===== src/rtl/giaima_pkg.sv =====
// Shared constants, state encoding and decode helper for the scan selector.
package giaima_pkg;

    localparam logic MODE_DIRECT = 1'b0;
    localparam logic MODE_SCAN   = 1'b1;

    typedef enum logic [1:0] {
        ST_OFF    = 2'd0,
        ST_DIRECT = 2'd1,
        ST_SCAN   = 2'd2
    } state_e;

    // One-hot (or one-cold) decode of idx into the low 2**n bits; upper bits stay 0.
    function automatic logic [63:0] decode_1hot(input logic [5:0] idx,
                                                 input int unsigned n,
                                                 input logic act_low);
        logic [63:0] one;
        logic [63:0] mask;
        one  = 64'(1) << idx;
        mask = (n >= 6) ? {64{1'b1}} : ((64'(1) << (1 << n)) - 64'(1));
        return act_low ? (~one & mask) : one;
    endfunction

endpackage


===== src/rtl/giaima_dwell_cnt.sv =====
// Dwell counter: counts RUN cycles modulo DWELL, TC marks the last cycle of a dwell.
module giaima_dwell_cnt #(
    parameter int unsigned DWELL = 4
) (
    input  logic CLK,
    input  logic RST,
    input  logic CLR,
    input  logic RUN,
    output logic TC
);
    localparam int unsigned CW = $clog2(DWELL + 1);

    logic [CW-1:0] cnt_q;
    logic [CW-1:0] cnt_d;

    assign TC = (cnt_q == CW'(DWELL - 1));

    always_comb begin
        cnt_d = cnt_q;
        if (CLR) begin
            cnt_d = '0;
        end else if (RUN) begin
            cnt_d = TC ? '0 : cnt_q + CW'(1);
        end
    end

    always_ff @(posedge CLK) begin
        if (RST) begin
            cnt_q <= '0;
        end else begin
            cnt_q <= cnt_d;
        end
    end

endmodule


===== src/rtl/giaima_scan_sel.sv =====
// N-to-2^N registered decoder with enable and auto-scan (dwell-timed stepping).
module giaima_scan_sel
    import giaima_pkg::*;
#(
    parameter int unsigned N       = 3,
    parameter int unsigned DWELL   = 4,
    parameter bit          ACT_LOW = 1'b0
) (
    input  logic               CLK,
    input  logic               RST,
    input  logic               EN,
    input  logic               MODE,
    input  logic               LOAD,
    input  logic [N-1:0]       I,
    output logic [(2**N)-1:0]  O,
    output logic [N-1:0]       IDX,
    output logic               WRAP
);
    localparam int unsigned W = 2**N;

    state_e         state_q, state_d;
    logic [N-1:0]   idx_q, idx_d;
    logic [W-1:0]   o_q, o_d;
    logic           wrap_q, wrap_d;
    logic           cnt_clr, cnt_run, cnt_tc;

    giaima_dwell_cnt #(.DWELL(DWELL)) u_dwell (
        .CLK (CLK),
        .RST (RST),
        .CLR (cnt_clr),
        .RUN (cnt_run),
        .TC  (cnt_tc)
    );

    // The action at each edge follows the EN/MODE sampled at that edge.
    always_comb begin
        idx_d   = idx_q;
        wrap_d  = 1'b0;
        cnt_clr = 1'b0;
        cnt_run = 1'b0;
        o_d     = {W{ACT_LOW}};

        if (!EN) begin
            state_d = ST_OFF;
        end else if (MODE == MODE_SCAN) begin
            state_d = ST_SCAN;
        end else begin
            state_d = ST_DIRECT;
        end

        case (state_d)
            ST_DIRECT: begin
                idx_d   = I;
                cnt_clr = 1'b1;
            end
            ST_SCAN: begin
                if (LOAD) begin
                    idx_d   = I;
                    cnt_clr = 1'b1;
                end else begin
                    cnt_run = 1'b1;
                    if (cnt_tc) begin
                        idx_d  = idx_q + N'(1);
                        wrap_d = (idx_q == {N{1'b1}});
                    end
                end
            end
            default: ;
        endcase

        if (state_d != ST_OFF) begin
            o_d = W'(decode_1hot(6'(idx_d), N, ACT_LOW));
        end
    end

    always_ff @(posedge CLK) begin
        if (RST) begin
            state_q <= ST_OFF;
            idx_q   <= '0;
            o_q     <= {W{ACT_LOW}};
            wrap_q  <= 1'b0;
        end else begin
            state_q <= state_d;
            idx_q   <= idx_d;
            o_q     <= o_d;
            wrap_q  <= wrap_d;
        end
    end

    assign O    = o_q;
    assign IDX  = idx_q;
    assign WRAP = wrap_q;

    // Whenever the block is on, exactly one output line is active.
    assert property (@(posedge CLK) (state_q != ST_OFF) |-> $onehot(o_q ^ {W{ACT_LOW}}));

endmodule


===== config.mk =====
export PLATFORM = ihp-sg13g2
export DESIGN_NAME = giaima_scan_sel
export DESIGN_NICKNAME = d
export VERILOG_FILES = /design/src/rtl/giaima_pkg.sv /design/src/rtl/giaima_dwell_cnt.sv /design/src/rtl/giaima_scan_sel.sv
export SDC_FILE = /design/constraint.sdc
export NUM_CORES = 1
export LEC_CHECK = 0
export BUFFER_PORTS_ARGS = -buffer_cell sg13g2_buf_4
export CORE_MARGIN = 24
export CORE_UTILIZATION = 35
export CTS_BUF_LIST = sg13g2_buf_4 sg13g2_buf_8
export DETAILED_ROUTE_END_ITERATION = 10
export MAX_ROUTING_LAYER = Metal4
export PLACE_DENSITY = 0.67
export SYNTH_ARGS = -nofsm -noshare
export SYNTH_HDL_FRONTEND = slang
export SYNTH_HIERARCHICAL = 1
export SYNTH_SLANG_ARGS = --single-unit

===== constraint.sdc =====
create_clock -name CLK -period 2 [get_ports CLK]
set_input_delay 0.3 -clock CLK [delete_from_list [all_inputs] [get_ports CLK]]
set_output_delay 0.3 -clock CLK [all_outputs]
set_load 0.1 [all_outputs]

Word-level counts from Yosys, hierarchy flattened
Index checks and enable logic that the tools add are counted.
- register bits: 15
- bits in latches: 0
- RAM bits: 0
- memory bits (read-only): 0
- input port bits: 8
- output and inout port bits: 12
- word-level logic and storage cells: 28
- memories kept: 0
- add/sub/neg operators: 2
- multiply operators: 0
- divide/modulo/power cells: 0
- magnitude comparators: 0
- equality and inequality tests: 4
- shift-type cells: 1
- muxes and demuxes: 10
- bitwise operators: 3
- reduce and logical (&&, ||, !) cells: 4
- operators with widths (cell ; count):
    $mux W3 ; 3
    $shl A1 B3 Y8 const A ; 1
    $add A3 B1 Y3 const B ; 2
    $pmux W3 S2 ; 1
    $mux W2 ; 2
    $reduce_or A2 Y1 ; 2
    $reduce_or A4 Y1 ; 1
    $eq A3 B2 Y1 const B ; 1
    $eq A3 B3 Y1 const B ; 1
    $mux W1 ; 3
    $not A1 Y1 ; 3
    $eq A2 B1 Y1 const B ; 1
    $eq A2 B2 Y1 const B ; 1
    $pmux W1 S2 ; 1
    $reduce_bool A2 Y1 ; 1

Depth between registers and ports, before layout
- depth in word-level cells: 5
- gate-level depth with buffers: 6
- gate-level depth less buffers: 6

Modules after synthesis
The synthesis kept the hierarchy.
- modules (own cells, without submodules) (module ; instances ; cells each ; area an instance (um2) ; sequential area each (um2)):
    giaima_scan_sel ; 1 ; 62 ; 1113.9 ; 587.9
    giaima_dwell_cnt ; 1 ; 14 ; 259.5 ; 147.0

Worst setup path before layout
Ideal clock, no wire load.
- path kind: flip-flop to flip-flop
- start point: register idx_q[0], in the netlist IDX[0]
- end point: register o_q[6], in the netlist O[6]
- library setup time: 0.133 ns
- arrival time: 1.125 ns
- required time: 1.867 ns
- setup slack: 0.742 ns
- stages on the path, launching flop included: 5
- buffers on the path: 0
- period minus slack after synthesis: 1.258 ns
- cell sequence: dfrbpq_1 > and2_2 > o21ai_1 > a221oi_1 > nor3_1
- word-level cells in the longest chain between the ends: 5
- ends and longest elaborated chain (item ; line ; source):
    from (decl) ; giaima_scan_sel.sv:22 ; logic [N-1:0] idx_q, idx_d;
    from (signal assigned) ; giaima_scan_sel.sv:84 ; idx_q <= idx_d;
    $add A3 B1 Y3 ; giaima_scan_sel.sv:63 ; idx_d = idx_q + N'(1);
    $mux W3 ; giaima_scan_sel.sv:62 ; if (cnt_tc) begin
    $mux W3 ; giaima_scan_sel.sv:57 ; if (LOAD) begin
    $pmux W3 S2 * ; giaima_scan_sel.sv:51 ; case (state_d)
    $shl A1 B3 Y8 * ; giaima_pkg.sv:19 ; one = 64'(1) << idx;
    to (signal assigned) ; giaima_scan_sel.sv:80 ; o_q <= {W{ACT_LOW}};
    to (decl) ; giaima_scan_sel.sv:23 ; logic [W-1:0] o_q, o_d;
Mark *: on every way between the ends. The rest lies on a longest branch, timed or not.
A chain may end at the register's enable or synchronous reset.

Final worst setup path
- start point: register u_dwell.cnt_q[0]
- end point: register o_q[7], in the netlist O[7]
- word-level cells in the longest chain between the ends: 5
- ends and longest elaborated chain (item ; line ; source):
    from (decl) ; giaima_dwell_cnt.sv:13 ; logic [CW-1:0] cnt_q;
    from (signal assigned) ; giaima_dwell_cnt.sv:31 ; cnt_q <= cnt_d;
    $eq A3 B2 Y1 ; giaima_dwell_cnt.sv:16 ; assign TC = (cnt_q == CW'(DWELL - 1));
    named net cnt_tc ; giaima_scan_sel.sv:25 ; logic cnt_clr, cnt_run, cnt_tc;
    $mux W3 ; giaima_scan_sel.sv:62 ;
    $mux W3 ; giaima_scan_sel.sv:57 ;
    $pmux W3 S2 ; giaima_scan_sel.sv:51 ;
    $shl A1 B3 Y8 ; giaima_pkg.sv:19 ;
The timed path passes the listed nets, and every way through them passes these cells.

==> run metrics <==
slowest library cell on the worst path=a221oi_1; Seq cells post-synth=15; post-route minimum period=1.29 ns; drt initial violations=61; Main synth FF type=dfrbpq_1; die area=around 0.012 mm2; CTS root buf=buf_4; Post-CTS Setup Inserts=0; GR Util All Layers=4.17%; routability congestion estimate=0.621; Layout Utilization=about half; Tot Pwr=~650 uW; P_int=about 530 uW; Core Area=0.00354 mm2; CTS max path bufs=2; CP arrival=1.33 ns; Critical Path Fanout Max=5; commonest non-fill, non-tap cell in the layout=buf_4; Logic pwr share=a little over a tenth; sequential share of the synthesized area=53.5%; Well Taps=0; vias per cell=5.48; hpwl dp=between 1.5 and 2 mm; DRC Markers=0; share of cells above drive strength 1=approximately a quarter; Final ANT Viol Nets=0; RSZ-0062 raised after global routing=false; vias in the first global route=646; Worst-Skew Late Latency=0.18 ns; final-report max-slew violation count=0; first-pass GRT wire length=3.87 mm; leak pwr=around 0.12 uW; I/O pins=20; max incr delay on CP=0.34 ns; power density over the cells=~360 mW/mm2; part of the power in registers=64.6%; Layout area overhead=30.3%; max-fanout violation count=0; Hold Vio Cnt, Final=0; CTS Buf Count=5; Avg Cell Area, Syn=18.1 um2; I/O Buffers=19; CP endpoint kind=register; CP Class=register to register; Initial Utilization=38.8%; clk_skew=roughly 0.0031 ns; Vias=625; Sink Count=15; worst rel slew slack=between 80% and 90%; Mapped Cells=between 70 and 80; worst min-delay path class=input port to register; fin nets=123; period utilisation layout=roughly 64%; die width=approximately 110 um; post-synthesis cell area=0.00137 mm2; Worst Path Required=2.04 ns; Final setup viols=0; CTS tree=built; # rows=15; DIE HEIGHT=111 um; Achievable Freq=0.777 GHz; pin count of the biggest net entering global routing=9; final wirelength=2.43 mm; Worst-Margin Slew=0.338 ns; maxcap violations=0; clock-pin transition on the worst setup and hold timing paths=roughly 0.040 ns; # resized after CTS=0; initial antenna violation count=0; setup TNS=0 ns; Finished Layout Cells=114; status=complete, no violations; Yosys cell types=27; CTS H-tree depth=2; most frequent cells in the layout=24 x buf_4, 15 x dfrbpq_1, 15 x tiehi; Antenna diodes=0; sw frac=17.8%; crit-path cells=nand2_1 > nor2_1 > and2_2 > o21ai_1 > a221oi_1 > nor3_1; Post-CTS Hold Fix Bufs=0; CP Launch Type=register; sw power=116 uW; routed len/inst=roughly 21 um; number of detailed-route iterations in the first pass=4; worst vdd ir=1.15 mV; total global routing overflow=0; YS warnings=4; Clock Power Share=24.4%; Inst Count DP=around 110; worst hold slack=0.270 ns
-- worst max-delay path: cells and delay by family, from the launching register on --
family	cells	cell delay (ns)
AND/OR/NAND/NOR	4	0.50
flip-flops	1	0.22
AO/OA/AOI/OAI	2	0.43
-- stage by stage --
stage               worst slack [ns]  cell area [um2]
global route                   0.615             1790
CTS                            0.712             1790
finish                         0.713             1790
global placement               0.744             1710
detailed placement             0.723             1710
floorplan                      0.742             1470
-- per-layer routing --
| metal | GRT usage [%] | vias up | routed length, um |
|---|---|---|---|
| Metal1 | - | 338 | - |
| Metal2 | 6.61 | 271 | 1120 |
| Metal3 | 5.48 | 16 | 1260 |
| Metal4 | 0 | 0 | 57 |
| Metal5 | - | - | 0 |
-- synth_stat cells (2+ instances only) --
cell type	count	share of area [%]
inv_1	4	1.6
nor2_1	7	3.7
xor2_1	2	2.1
buf_8	2	3.4
dfrbpq_1	15	54
nor2b_1	2	1.3
and2_1	4	2.6
and3_1	2	1.8
tiehi	2	1.1
and4_1	2	2.1
a221oi_1	2	2.1
o21ai_1	4	2.6
nor3_1	10	6.6
a22oi_1	3	2.4
nand3_1	2	1.3
a21oi_1	2	1.3
-- state kept, by name, summed over array words and instances, names as in the netlist --
name           cells
O                  8
IDX                3
u_dwell/cnt_q      3
WRAP               1
-- layout make-up --
type | count | area [um2]
Clock inverter | 1 | 5.44
Timing Repair Buffer | 21 | 290
Fill cell | 202 | 1750
Clock buffer | 5 | 72.6
Multi-Input combinational cell | 53 | 555
Inverter | 4 | 21.8
Tie cell | 15 | 109
Sequential cell | 15 | 735
-- power groups by stage --
stage          logic, uW  registers [uW]  clock network, uW
2_1_floorplan       30.6             443                  0
5_1_grt             76.7             419                182
4_1_cts             71.2             419                166
3_5_place_dp        71.0             423                  0
6_report            71.3             419                158
3_3_place_gp        70.3             423                  0
-- worst paths after layout --
kind	depth (start not counted)	from	to	slack [ns]
min	2	RST	IDX[2]$_SDFF_PP0_	0.27
max reg2reg	6	u_dwell/cnt_q[0]$_SDFFE_PP0P_	O[7]$_SDFF_PP0_	0.71
max	6	u_dwell/cnt_q[0]$_SDFFE_PP0P_	O[7]$_SDFF_PP0_	0.71
min reg2reg	1	u_dwell/cnt_q[2]$_SDFFE_PP0P_	u_dwell/cnt_q[2]$_SDFFE_PP0P_	0.28
-- cells by family (layout without fill, tap and decap cells) --
| logic type | count (synthesis) | in the layout | synth area share [%] |
|---|---|---|---|
| AOI/OAI and AO/OA | 12 | 12 | 9.37 |
| xor gates and xnor gates | 3 | 3 | 3.17 |
| buffers and inverters | 6 | 31 | 5.02 |
| DFF | 15 | 15 | 53.5 |
| muxes | 2 | 2 | 2.77 |
| other | 2 | 15 | 1.06 |
| and+or+nand+nor | 36 | 36 | 25.1 |
Note: power is estimated with default switching activity, not from simulation.
